===== src/rtl/chunked_serial_adder_if.sv =====
// Operand/result bundle for the chunked serial adder: request fields flow
// from the operand registers (master) to the adder (slave), results flow back.
interface chunked_serial_adder_if #(
  parameter int WIDTH = 16
);
  logic             start;
  logic             sub;
  logic             ci;
  logic [WIDTH-1:0] a;
  logic [WIDTH-1:0] b;
  logic             ready;
  logic             done;
  logic [WIDTH-1:0] sum;
  logic             carry;
  logic             overflow;

  modport master (
    output start, sub, ci, a, b,
    input  ready, done, sum, carry, overflow
  );

  modport slave (
    input  start, sub, ci, a, b,
    output ready, done, sum, carry, overflow
  );
endinterface


===== src/rtl/chunked_serial_adder.sv =====
// Multi-cycle add/subtract: CHUNK bits per clock, LSB chunk first, with the
// carry held in a register between chunks. Results register once per operation.
//
// state | meaning
// IDLE  | ready=1, waiting for start
// RUN   | one chunk per edge, idx 0..N-1
// DONE  | one-cycle done pulse, then back to IDLE
module chunked_serial_adder #(
  parameter int WIDTH = 16,
  parameter int CHUNK = 4
) (
  input logic                  clk,
  input logic                  rst,
  chunked_serial_adder_if.slave bus
);
  localparam int N     = WIDTH / CHUNK;
  localparam int IDX_W = (N > 1) ? $clog2(N) : 1;
  localparam logic [IDX_W-1:0] IDX_LAST = IDX_W'(N - 1);

  typedef enum logic [1:0] {IDLE, RUN, DONE} state_t;

  state_t           state;
  logic [IDX_W-1:0] idx;
  logic [WIDTH-1:0] op_a;
  logic [WIDTH-1:0] op_b;
  logic             cy;
  logic             sign_a;
  logic             sign_b;
  logic [CHUNK:0]   chunk_sum;
  logic [WIDTH-1:0] a_next;

  always_comb begin
    chunk_sum = {1'b0, op_a[CHUNK-1:0]} + {1'b0, op_b[CHUNK-1:0]} + {{CHUNK{1'b0}}, cy};
  end

  // op_a doubles as the accumulator: operand chunks leave at the bottom while
  // result chunks enter at the top, so after N edges it holds the full result.
  generate
    if (N == 1) begin : g_single
      assign a_next = chunk_sum[CHUNK-1:0];
    end else begin : g_multi
      assign a_next = {chunk_sum[CHUNK-1:0], op_a[WIDTH-1:CHUNK]};
    end
  endgenerate

  always_ff @(posedge clk) begin
    if (rst) begin
      state        <= IDLE;
      idx          <= '0;
      op_a         <= '0;
      op_b         <= '0;
      cy           <= 1'b0;
      sign_a       <= 1'b0;
      sign_b       <= 1'b0;
      bus.sum      <= '0;
      bus.carry    <= 1'b0;
      bus.overflow <= 1'b0;
      bus.done     <= 1'b0;
      bus.ready    <= 1'b1;
    end else begin
      case (state)
        IDLE: begin
          bus.done <= 1'b0;
          if (bus.start) begin
            op_a      <= bus.a;
            op_b      <= bus.sub ? ~bus.b : bus.b;
            cy        <= bus.sub ? 1'b1 : bus.ci;
            sign_a    <= bus.a[WIDTH-1];
            sign_b    <= bus.b[WIDTH-1] ^ bus.sub;
            idx       <= '0;
            bus.ready <= 1'b0;
            state     <= RUN;
          end
        end
        RUN: begin
          op_a <= a_next;
          op_b <= op_b >> CHUNK;
          cy   <= chunk_sum[CHUNK];
          idx  <= idx + IDX_W'(1);
          if (idx == IDX_LAST) begin
            bus.sum      <= a_next;
            bus.carry    <= chunk_sum[CHUNK];
            bus.overflow <= (sign_a == sign_b) && (a_next[WIDTH-1] != sign_a);
            bus.done     <= 1'b1;
            idx          <= '0;
            state        <= DONE;
          end
        end
        DONE: begin
          bus.done  <= 1'b0;
          bus.ready <= 1'b1;
          state     <= IDLE;
        end
        default: begin
          state <= IDLE;
        end
      endcase
    end
  end
endmodule

===== src/flat_wrapper.sv =====
// flat-port wrapper written by rule: the top's interface ports become plain ports
module chunked_serial_adder_flat 
#(
  parameter int WIDTH = 16,
  parameter int CHUNK = 4
)
  (clk, rst, bus_start, bus_sub, bus_ci, bus_a, bus_b, bus_ready, bus_done, bus_sum, bus_carry, bus_overflow);
  chunked_serial_adder_if #(.WIDTH(WIDTH)) bus_i ();
  input logic clk;
  input logic rst;
  input wire logic [$bits(bus_i.start)-1:0] bus_start;
  input wire logic [$bits(bus_i.sub)-1:0] bus_sub;
  input wire logic [$bits(bus_i.ci)-1:0] bus_ci;
  input wire logic [$bits(bus_i.a)-1:0] bus_a;
  input wire logic [$bits(bus_i.b)-1:0] bus_b;
  output wire logic [$bits(bus_i.ready)-1:0] bus_ready;
  output wire logic [$bits(bus_i.done)-1:0] bus_done;
  output wire logic [$bits(bus_i.sum)-1:0] bus_sum;
  output wire logic [$bits(bus_i.carry)-1:0] bus_carry;
  output wire logic [$bits(bus_i.overflow)-1:0] bus_overflow;
  assign bus_i.start = bus_start;
  assign bus_i.sub = bus_sub;
  assign bus_i.ci = bus_ci;
  assign bus_i.a = bus_a;
  assign bus_i.b = bus_b;
  assign bus_ready = bus_i.ready;
  assign bus_done = bus_i.done;
  assign bus_sum = bus_i.sum;
  assign bus_carry = bus_i.carry;
  assign bus_overflow = bus_i.overflow;
  chunked_serial_adder #(.WIDTH(WIDTH), .CHUNK(CHUNK)) u_core (.clk(clk), .rst(rst), .bus(bus_i));
endmodule

===== config.mk =====
export PLATFORM = asap7
export DESIGN_NAME = chunked_serial_adder_flat
export DESIGN_NICKNAME = d
export VERILOG_FILES = /design/src/rtl/chunked_serial_adder_if.sv /design/src/rtl/chunked_serial_adder.sv /design/src/flat_wrapper.sv
export SDC_FILE = /design/constraint.sdc
export NUM_CORES = 1
export LEC_CHECK = 0
export CAP_MARGIN = 20
export CORE_ASPECT_RATIO = 1.5
export CORE_MARGIN = 1
export CORE_UTILIZATION = 43
export CORNER = WC
export CTS_CLUSTER_DIAMETER = 50
export DETAILED_ROUTE_END_ITERATION = 6
export DONT_BUFFER_PORTS = 1
export PLACE_DENSITY = 0.65
export SLEW_MARGIN = 20
export SYNTH_ARGS = -nofsm -noshare
export SYNTH_HDL_FRONTEND = slang
export SYNTH_SLANG_ARGS = --single-unit

===== constraint.sdc =====
# times in ps, capacitances in fF
create_clock -name clk -period 501 [get_ports clk]
set_clock_uncertainty 5 [all_clocks]
set_input_delay 50.1 -clock clk [delete_from_list [all_inputs] [get_ports clk]]
set_output_delay 50.1 -clock clk [all_outputs]
set_load 3 [all_outputs]

Yosys cells after proc, flatten, opt, wreduce, memory -nomap -nowiden
Index checks and enable logic that the tools add are counted.

operators by class
  add/subtract/negate cells = 3
  equality and inequality tests = 7
  mux-type cells = 18
  bitwise gates (word level) = 2
  reduce and logical (&&, ||, !) cells = 12

operators with widths
  cell                 number
  $pmux 16 s2          2
  $mux 16              3
  $not 16->16          1
  $reduce_and 2->1     6
  $mux 2               4
  $pmux 2 s2           2
  $pmux 1 s2           3
  $reduce_bool 2->1    3
  $add 4x4->5          1
  $add 5x1->5          1
  $eq 2x2->1 const B   2
  $mux 1               4
  $add 2x1->2 const B  1
  $eq 2x1->1 const B   1
  $logic_not 2->1      1
  $ne 2x1->1 const B   1
  $ne 2x2->1 const B   1
  $reduce_or 2->1      1
  $eq 1x1->1           1
  $logic_and 1x1->1    1
  $ne 1x1->1           1
  $xor 1x1->1          1

word-level totals
  flip-flop bits (word level) = 59
  bits of input ports = 37
  output and inout port bits = 20
  logic and storage cells = 54

Longest topological paths before layout
Gate-level depths: netlist of run 1.

  depth in word-level cells = 4
  mapped depth = 7
  mapped depth without buffers = 7

Worst setup path before layout of run 1
OpenSTA, ideal clock, no wires.

  path type = reg-to-reg
  start point = register u_core.op_b[0]
  end point = register u_core.op_a[14]
  library setup time = 29.8 ps
  data arrival time = 404.8 ps
  data required time = 466.2 ps
  path slack = 61.4 ps
  stages on the path, launching flop included = 8
  buffers on the path = 0
  clock period less this slack = 439.6 ps
  cell sequence = DFFHQNx1 INVx1 FAx1 FAx1 XOR2x2 XNOR2x2 OA211x2 AOI211x1

between the ends
  cells in the longest elaborated chain, start to end = 3

RTL lines
  element                 line                        RTL
  from (decl)             chunked_serial_adder.sv:25  logic [WIDTH-1:0] op_b;
  from (signal assigned)  chunked_serial_adder.sv:66  op_b <= bus.sub ? ~bus.b : bus.b;
  from (signal assigned)  chunked_serial_adder.sv:77  op_b <= op_b >> CHUNK;
  $add 4x4->5             chunked_serial_adder.sv:33  chunk_sum = {1'b0, op_a[CHUNK-1:0]} + {1'b0, op_b[CHUNK-1:0]} + {{CHUNK{1'b0}}, cy};
  $add 5x1->5             chunked_serial_adder.sv:33
  $pmux 16 s2             chunked_serial_adder.sv:61  case (state)
  to (signal assigned)    chunked_serial_adder.sv:65  op_a <= bus.a;
  to (signal assigned)    chunked_serial_adder.sv:76  op_a <= a_next;
  to (decl)               chunked_serial_adder.sv:24  logic [WIDTH-1:0] op_a;

Every way passes these cells.
A chain may end at the register's enable or synchronous reset.

Worst setup path in the final report of run 1
  start point = register u_core.op_a[0]
  end point = register u_core.op_a[14]

between the ends
  cells in the longest elaborated chain, start to end = 3

RTL lines
  element      line
  $add 4x4->5  chunked_serial_adder.sv:33
  $add 5x1->5  chunked_serial_adder.sv:33
  $pmux 16 s2  chunked_serial_adder.sv:61

Every way passes these cells.

==> impl_metrics.tcl, run 1 <==
set metrics [dict create \
    synth_top_area_share_pct 37.9 \
    critical_path_class "reg -> reg" \
    ir_worst_vdd_v 0.00131 \
    tns_ps 0 \
    async_reset_ff_share_pct 0 \
    arrival_ps 519 \
    via_per_inst 6.48 \
    grt_pass1_vias 2709 \
    die_h_um 14.6 \
    hold_viol 0 \
    wl_um 820 \
    grt_max_degree 39 \
    syn_inst 332 \
    power_density_nw_per_um2 5140 \
    placeableCoreArea_um2 103 \
    initial_core_util_pct 43.9 \
    period_needed_ps 458 \
    io_buffers 0 \
    cp_data_required_time_ps 562 \
    ys_top_cells_by_area "DFFHQNx1 38%, OA211x2 8.0%, AOI211x1 6.6%, XNOR2x2 6.0%, BUFx2 5.1%" \
    cts_buffer_depth 2 \
    cts_made_buffers 9 \
    fmax_ghz 2.18 \
    drt-wirelength-per-cell_um 1.91 \
    ys_types 33 \
    combPwrFrac_pct 17.9 \
    drt_pass1_iterations 4 \
    grt_pass1_wl_mm 1.32 \
    dp_cells 389 \
    crit_path_end_kind "flop" \
    clkPwrFrac_pct 32.2 \
    max-slew-margin-rel_pct 30.2 \
    cts_sinks 59 \
    ys_warn_count 1 \
    grt_overflow 0 \
    min_period_over_period_pct 91.4 \
    grt.total_usage_pct 6.96 \
    cts_tree "done" \
    switching_share_pct 27.0 \
    wl_m2_um 319 \
    hold_path_class "in -> reg" \
    synth_flop_cell "DFFHQNx1" \
    wl_m3_um 395 \
    synth.largest_area_cell "DFFHQNx1" \
    drv_slew 0 \
    globalplace.congestion 0.525 \
    synth_fp_nets 371 \
    diodes 0 \
    cts_max_level 3 \
    path_clk_slew_ps 31 \
    syn_to_final_growth_pct 7.32 \
    finalSetupViolations 0 \
    synth_area_per_cell_um2 0.137 \
    p_sw_mw 0.0677 \
    share_seq_of_total_power_pct 49.9 \
    vias 2781 \
    synth_seq_cells 59 \
    highest_layer "M5" \
    ys_seq_area_share_pct 37.9 \
    dieWidth_um 10.4 \
    internal_power_mw 0.182 \
    hpwl_um 589 \
    clk_latency_ps 90 \
    status "finished, final reports clean" \
    nNetsFinal 371 \
    io-pin-count 57 \
    maxCapViolations 0 \
    synth_area_um2 45.4 \
    final_cell_count_no_fill 429 \
    root_buffer "BUFx4" \
    p_leak_nw 508 \
    path_max_fanout 3 \
    nFillCells 509 \
    core.rowCount 46 \
    wl_m4_um 72 \
    drive_above_1_share_pct 35.6 \
    grt_setup_unrepaired "false" \
    tightestPinTransition_ps 223 \
    dieArea_um2 151 \
    start_kind "flop" \
    post-route-drc-count 0 \
    drt-initial-drc-count 78 \
    antenna_left 0 \
]
[through the flow]
step                worst slack [ps]  hold slack, ps  total power, mW  cell area [um^2]  utilization (%)
finish                          42.9            3.59            0.251              48.7             47.2
global route                    18.8           0.371            0.259              48.7             47.2
CTS                             40.5           0.586            0.251              48.6             47.1
detailed placement              45.9            43.4            0.169              45.3             43.8
global placement                54.5            43.0            0.169              45.3             43.8
floorplan                       61.4            59.1            0.168              45.4                -
[cells in the final DEF, fill, tap and decap left out, drive strengths merged, types with 2 or more instances in the layout]
master,netlist,routed
DFFHQN,59,59
INV,53,56
BUF,41,43
OA211,31,31
XNOR2,17,17
OAI21,17,17
AOI211,17,17
NAND2,15,15
AO22,14,14
AO221,13,13
NOR2,9,9
AND2,6,6
OA21,5,5
OR2,4,4
AND3,4,4
AO21,4,4
AOI21,4,4
OA22,3,3
MAJ,3,3
NOR3,2,2
XOR2,2,2
OR3,2,2
FA,2,2
[cells by family after synthesis]
group	after synthesis	synth area share [%]
buf+inv	94	12.5
compound gates	110	31.9
fa+ha+maj	5	1.77
simple gates	45	9.22
xor+xnor	19	6.71
flops	59	37.9
[sequential cells by signal, indices dropped and copies added (netlist names), 2 cells and up]
name	cells
u_core.bus.sum	16
u_core.idx	2
u_core.op_a	16
u_core.op_b	16
u_core.state	2
[cell type report]
| type | count | area (um^2) | share of cell area, % |
|---|---|---|---|
| clock buffer | 13 | 1.39 | 2.84 |
| clock inverter | 3 | 0.248 | 0.509 |
| inverter | 53 | 2.36 | 4.85 |
| multi-input combinational | 179 | 22.5 | 46.2 |
| sequential | 59 | 17.2 | 35.3 |
| tap | 92 | 2.68 | 5.51 |
| timing repair buffer | 30 | 2.30 | 4.73 |
[worst paths after layout]
check	startpoint	end	slack, ps	cells past startpoint
worst min-delay path	rst	u_core.bus.carry$_SDFFE_PP0P_	4	2
worst max register to register	u_core.op_a[0]$_SDFFE_PP0P_	u_core.op_a[14]$_SDFFE_PP0P_	43	7
worst min register to register	u_core.sign_a$_SDFFE_PP0P_	u_core.sign_a$_SDFFE_PP0P_	77	1
worst max-delay path	u_core.op_a[0]$_SDFFE_PP0P_	u_core.op_a[14]$_SDFFE_PP0P_	43	7
[Yosys cell counts, types with 2 or more instances]
master and instances:
DFFHQNx1 59, INVx1 51, BUFx2 32, OA211x2 31
AOI211x1 17, OAI21x1 17, XNOR2x2 17, NAND2x1 15
AO22x1 14, AO221x1 13, NOR2x1 9, AND2x2 6
BUFx3 5, OA21x2 5, AND3x1 4, AO21x1 4
AOI21x1 4, OR2x2 4, MAJx2 3, OA22x2 3
BUFx4f 2, BUFx6f 2, FAx1 2, NOR3x1 2
OR3x1 2, XOR2x2 2
[worst max-delay path: stages (launching register included)]
cell and delay, ps:
DFFHQNx1 88, INVx1 24, FAx1 64, FAx1 60
XOR2x2 65, XNOR2x2 56, OA211x2 50, AOI211x1 22
[power groups by stage]
stage,clock [mW],combinational [mW],sequential (mW)
after floorplan,0,0.0405,0.127
after global placement,0,0.0399,0.129
after detailed placement,0,0.0402,0.129
after CTS,0.0812,0.0450,0.125
after global routing,0.0856,0.0475,0.125
final,0.0807,0.0448,0.125
[repair_timing]
item	4_1_cts	5_1_grt
hold buffers	23	1
setup buffers	0	0
endpoints found under the hold margin	40	1
setup endpoints to repair	0	0
[per-layer routing]
metal,track usage [%],up-vias
M1,-,1121
M2,14.3,1495
M3,13.5,131
M4,3.64,34
M5,2.61,0
M6,0,0
M7,0,-
Power figures use the tool's default switching activity.
==> run 2, diff against run 1 <==
--- a/config.mk
+++ b/config.mk
@@ -5,11 +5,11 @@
 export SDC_FILE = /design/constraint.sdc
 export NUM_CORES = 1
 export LEC_CHECK = 0
-export CAP_MARGIN = 20
 export CORE_ASPECT_RATIO = 1.5
 export CORE_MARGIN = 1
 export CORE_UTILIZATION = 43
 export CORNER = WC
+export CTS_BUF_LIST = BUFx4_ASAP7_75t_R BUFx8_ASAP7_75t_R BUFx16f_ASAP7_75t_R
 export CTS_CLUSTER_DIAMETER = 50
 export DETAILED_ROUTE_END_ITERATION = 6
 export DONT_BUFFER_PORTS = 1
==> impl_metrics.tcl, run 2 (synthesis results as in run 1) <==
set metrics [dict create \
    grt.total_usage_pct 6.97 \
    grt_pass1_vias 2739 \
    cts_max_level 3 \
    tightestPinTransition_ps 225 \
    cts_buffer_depth 2 \
    drt-wirelength-per-cell_um 1.91 \
    die_h_um 14.6 \
    r2r_end "u_core.op_a[14]$_SDFFE_PP0P_" \
    cts_tree "done" \
    critical_path.endpoint "u_core.op_a[14]$_SDFFE_PP0P_" \
    min_period_over_period_pct 91.4 \
    via_per_inst 6.52 \
    grt_setup_unrepaired "false" \
    initial_core_util_pct 43.9 \
    period_needed_ps 458 \
    max-slew-margin-rel_pct 29.7 \
    grt_max_degree 39 \
    seqCellArea_um2 17.2 \
    wl_um 821 \
    critPathTopFamily "adder cells" \
    startpoint "u_core.op_a[0]$_SDFFE_PP0P_" \
    crit_path_end_kind "flop" \
    tns_ps 0 \
    fmax_ghz 2.18 \
    dieArea_um2 151 \
    crit_path_cell_trace "INVx1 -> FAx1 -> FAx1 -> XOR2x2 -> XNOR2x2 -> OA211x2 -> AOI211x1" \
    maxCapViolations 0 \
    p_leak_nw 506 \
    root_buffer "BUFx4" \
    dieWidth_um 10.4 \
    syn_to_final_growth_pct 7.26 \
    final_util_pct 47.1 \
    regToRegStartpoint "u_core.op_a[0]$_SDFFE_PP0P_" \
    ir_worst_vdd_v 0.00137 \
    core.rowCount 46 \
    post-route-drc-count 0 \
    drt_pass1_iterations 4 \
    finalSetupViolations 0 \
    layout.cells.most_common_list "59 x DFFHQNx1, 51 x INVx1, 31 x OA211x2, 26 x BUFx2" \
    critPathSlowestCell "DFFHQNx1" \
    hpwl_um 589 \
    grt_overflow 0 \
    grt_pass1_wl_mm 1.32 \
    vias 2795 \
    crit_cells 7 \
    ff2ff_setup_slack_ps 43 \
    cts_made_buffers 9 \
    cts_sinks 59 \
    path_clk_slew_ps 32 \
    multi_input_area_um2 22.5 \
    drv_slew 0 \
    globalplace.congestion 0.525 \
    diodes 0 \
    clk_latency_ps 90 \
    cp_data_required_time_ps 561 \
    final_common_cell "DFFHQNx1" \
    path_max_fanout 3 \
    drive_above_1_share_pct 35.6 \
    drt-initial-drc-count 99 \
    critical_path_class "reg -> reg" \
    io_buffers 0 \
    nFillCells 518 \
    status "finished, final reports clean" \
    placeableCoreArea_um2 103 \
    nNetsFinal 371 \
    arrival_ps 518 \
    top_regs "u_core.bus.sum: 16 flops, u_core.op_a: 16 flops, u_core.op_b: 16 flops" \
    cp_num_buf_inv 1 \
    cp_common_cell "FAx1" \
    start_kind "flop" \
    hold_path_class "in -> reg" \
    rr_worst_depth 7 \
    hold_viol 0 \
    io-pin-count 57 \
    power_mw 0.249 \
    critPathMaxStageDelay_ps 88 \
    antenna_left 0 \
    power_density_nw_per_um2 5120 \
]
-- run 2: worst register-to-register path, stage by stage (launching register included) --
cell	delay, ps
DFFHQNx1	88
INVx1	24
FAx1	63
FAx1	60
XOR2x2	65
XNOR2x2	56
OA211x2	50
AOI211x1	22
-- run 2: final cells by class --
| type | count | area share [%] |
|---|---|---|
| multi-input combinational | 179 | 46.3 |
| inverter | 53 | 4.85 |
| tap | 92 | 5.51 |
| timing repair buffer | 30 | 4.73 |
| clock buffer | 12 | 2.67 |
| clock inverter | 4 | 0.629 |
| sequential | 59 | 35.3 |
-- run 2: worst min-delay path by stage --
stage	start	endpoint	slack, ps	cells after the start
after floorplan	bus_a[15]	u_core.sign_a$_SDFFE_PP0P_	59	2
after global placement	rst	u_core.bus.carry$_SDFFE_PP0P_	43	1
after detailed placement	rst	u_core.bus.carry$_SDFFE_PP0P_	43	1
after CTS	bus_b[15]	u_core.sign_b$_SDFFE_PP0P_	0.3	3
after global routing	bus_a[13]	u_core.op_a[13]$_SDFFE_PP0P_	0.5	2
final	rst	u_core.op_a[7]$_SDFFE_PP0P_	3	2
-- run 2: stage by stage --
| stage | instance area [um^2] | hold WS, ps | setup slack [ps] | cells |
|---|---|---|---|---|
| after floorplan | 45.4 | 59.1 | 61.4 | 332 |
| after global placement | 45.3 | 43.0 | 54.5 | 389 |
| after detailed placement | 45.3 | 43.4 | 45.9 | 389 |
| after CTS | 48.6 | 0.328 | 40.3 | 428 |
| after global routing | 48.7 | 0.545 | 20.4 | 429 |
| final | 48.7 | 3.11 | 43.1 | 429 |
-- run 2: report_power, final --
| part | switching, mW | leakage (nW) | internal (mW) |
|---|---|---|---|
| registers | 0.00618 | 160 | 0.119 |
| logic | 0.0207 | 320 | 0.0238 |
| clock network | 0.0407 | 26.0 | 0.0386 |
-- run 2: timing repair --
action / CTS / global route
endpoints found under the hold margin: 40 / 1
hold buffers: 23 / 1
setup buffers: 0 / 0
-- run 2: layer usage --
layer | global-route usage, % | part of all wire (%) | wire length [um]
M2 | 14.2 | 39 | 323
M3 | 13.6 | 48 | 396
M4 | 3.33 | 7.8 | 64
M5 | 3.02 | 4.3 | 35
M6 | 0 | 0 | 0
M7 | 0 | 0 | 0
==> run 3, diff against run 2 <==
--- a/config.mk
+++ b/config.mk
@@ -5,6 +5,7 @@
 export SDC_FILE = /design/constraint.sdc
 export NUM_CORES = 1
 export LEC_CHECK = 0
+export ABC_AREA = 1
 export CORE_ASPECT_RATIO = 1.5
 export CORE_MARGIN = 1
 export CORE_UTILIZATION = 43
==> impl_metrics.tcl, run 3 <==
set metrics [dict create \
    post-route-drc-count 0 \
    placeableCoreArea_um2 99.7 \
    layout.cells.most_common_list "59 x DFFHQNx1, 46 x INVx1, 36 x AO21x1, 34 x NOR2x1, 34 x OA21x2" \
    p_leak_nw 523 \
    vias 2771 \
    dp_cells 409 \
    maxCapViolations 0 \
    cts_made_buffers 9 \
    critical_path_class "reg -> reg" \
    ff2ff_setup_slack_ps 55 \
    power_density_nw_per_um2 5410 \
    syn_to_final_growth_pct 6.83 \
    hold_path_class "in -> reg" \
    crit_path_end_kind "flop" \
    nNetsFinal 378 \
    grt_pass1_wl_mm 1.29 \
    synth_common_cells "59 x DFFHQNx1, 47 x INVx1, 36 x AO21x1" \
    synth.largest_area_cell "DFFHQNx1" \
    cts_sinks 59 \
    diodes 0 \
    io-pin-count 57 \
    clk_latency_ps 88 \
    grt_max_degree 44 \
    cts.repair.resized 0 \
    drt_pass1_iterations 2 \
    path_clk_slew_ps 30 \
    drive_above_1_share_pct 31.2 \
    wl_um 813 \
    wl_m4_um 57 \
    root_buffer "BUFx4" \
    min_period_over_period_pct 89.0 \
    critPathMaxStageDelay_ps 104 \
    status "finished, final reports clean" \
    tns_ps 0 \
    synth-simple-area-share_pct 11.2 \
    cts_tree "done" \
    synth_area_per_cell_um2 0.130 \
    grt_overflow 0 \
    synth_top_area_share_pct 38.9 \
    drv_slew 0 \
    die_h_um 14.4 \
    min_path_cells 3 \
    min_from "bus_ci" \
    synth_compound_area_share_pct 31.5 \
    grt_pass1_vias 2626 \
    via_per_inst 6.40 \
    io_buffers 0 \
    top_regs "u_core.bus.sum: 16 flops, u_core.op_a: 16 flops, u_core.op_b: 16 flops" \
    cp_data_required_time_ps 565 \
    fmax_ghz 2.24 \
    start_kind "flop" \
    place_area_um2 45.0 \
    period_needed_ps 446 \
    whs_ps 2.55 \
    holdPathEnd "u_core.cy$_SDFFE_PP0P_" \
    cts_max_level 3 \
    globalplace.congestion 0.518 \
    drt-initial-drc-count 62 \
    synth_most_common_cell "DFFHQNx1" \
    nFillCells 522 \
    hpwl_um 563 \
    ys_seq_area_share_pct 38.9 \
    antenna_left 0 \
    syn_inst 341 \
    synth_comb_area_leader "compound AO/OA/AOI/OAI gates" \
    max-slew-margin-rel_pct 36.2 \
    async_reset_ff_share_pct 0 \
    dieWidth_um 10.3 \
    synth_flop_cell "DFFHQNx1" \
    hold_viol 0 \
    yosys.area_share.xor_xnor_pct 6.89 \
    core.rowCount 45 \
    path_max_fanout 3 \
    power_mw 0.255 \
    r2r_end "u_core.op_a[13]$_SDFFE_PP0P_" \
    ir_worst_vdd_v 0.00141 \
    grt.total_usage_pct 6.85 \
    synth_seq_cells 59 \
    regToRegStartpoint "u_core.op_b[0]$_SDFFE_PP0P_" \
    arrival_ps 510 \
    cts_buffer_depth 2 \
    fin_area_um2 47.2 \
    ys_types 31 \
    synth_fp_nets 380 \
    initial_core_util_pct 44.3 \
    ys_top_cells_by_area "DFFHQNx1 39%, OA21x2 7.8%, AO21x1 7.1%, NOR2x1 6.7%, AOI21x1 6.1%" \
    crit_path_cell_trace "INVx1 -> FAx1 -> FAx1 -> AND3x1 -> AO21x1 -> OA21x2 -> OA21x2" \
    dieArea_um2 148 \
    wl_m2_um 319 \
    rr_worst_depth 7 \
    final_cell_count_no_fill 433 \
    drt-wirelength-per-cell_um 1.88 \
    synthAdderAreaFrac_pct 1.22 \
    wl_m3_um 391 \
    tightestPinTransition_ps 204 \
    synth_area_um2 44.2 \
    finalSetupViolations 0 \
    ys_warn_count 1 \
    critPathSlowestCell "FAx1" \
    final_common_cell "DFFHQNx1" \
    grt_setup_unrepaired "false" \
]
## run 3: cell count changes in the layout (fill, tap and decap cells not counted), sizes merged, moves of 4 or more
cell / delta
OAI21: -13
AOI211: -17
OA21: +29
INV: -4
AO21: +32
OA211: -27
XNOR2: -5
AO22: +11
NAND2: -6
XOR2: +5
AO221: -12
AOI21: +19
BUF: -16
NOR2: +25
## run 3: per-layer routing
layer / share of wire (%) / global-route usage, %
M2: 39 / 14.2
M3: 48 / 13.3
M4: 7.0 / 2.84
M5: 5.4 / 3.23
M6: 0 / 0
M7: 0 / 0
## run 3: through the flow
stage	worst slack, ps	utilization, %
6_report	55.3	47.4
5_1_grt	32.8	47.4
4_1_cts	51.9	47.2
3_5_place_dp	54.5	45.1
3_3_place_gp	60.7	45.1
2_1_floorplan	76.1	-
## run 3: logic make-up (layout without fill, tap and decap cells)
group	after synthesis	after routing
XOR/XNOR	19	19
flip-flops	59	59
AND/OR/NAND/NOR	55	55
AO/OA/AOI/OAI	128	128
adder cells (fa/ha/maj)	3	3
buffers and inverters	77	79
## run 3: layout make-up
type	count	area [um^2]	share of cell area, %
multi-input combinational	205	22.5	47.6
sequential	59	17.2	36.4
tap	90	2.62	5.56
inverter	51	2.33	4.94
clock buffer	13	1.47	3.12
timing repair buffer	13	0.991	2.10
clock inverter	2	0.131	0.278
## run 3: where the power goes
part / total [mW] / switching (mW) / internal [mW] / leakage [nW]
Combinational: 0.0500 / 0.0248 / 0.0249 / 335
Clock: 0.0807 / 0.0385 / 0.0422 / 26.5
Sequential: 0.125 / 0.00543 / 0.119 / 161
Total: 0.255 / 0.0687 / 0.186 / 523
## run 3: what timing repair did
item	4_1_cts	5_1_grt
setup buffers	0	0
hold buffers	7	2
hold endpoints to repair	21	2
## run 3: worst max-delay path by stage
stage	startpoint	endpoint	slack, ps	depth (start not counted)
after floorplan	u_core.op_b[0]$_SDFFE_PP0P_	u_core.op_a[13]$_SDFFE_PP0P_	76	7
after global placement	u_core.op_b[0]$_SDFFE_PP0P_	u_core.op_a[13]$_SDFFE_PP0P_	61	7
after detailed placement	u_core.op_b[0]$_SDFFE_PP0P_	u_core.op_a[13]$_SDFFE_PP0P_	54	7
after CTS	u_core.op_b[0]$_SDFFE_PP0P_	u_core.op_a[13]$_SDFFE_PP0P_	52	7
after global routing	u_core.op_b[0]$_SDFFE_PP0P_	u_core.op_a[13]$_SDFFE_PP0P_	33	7
final	u_core.op_b[0]$_SDFFE_PP0P_	u_core.op_a[13]$_SDFFE_PP0P_	55	7
## run 3: worst max-delay path: cells and delay by family, from the launching register on
family	cells	cell delay (ps)
compound gates	3	87
fa+ha+maj	2	177
buf+inv	1	25
flops	1	84
simple gates	1	47
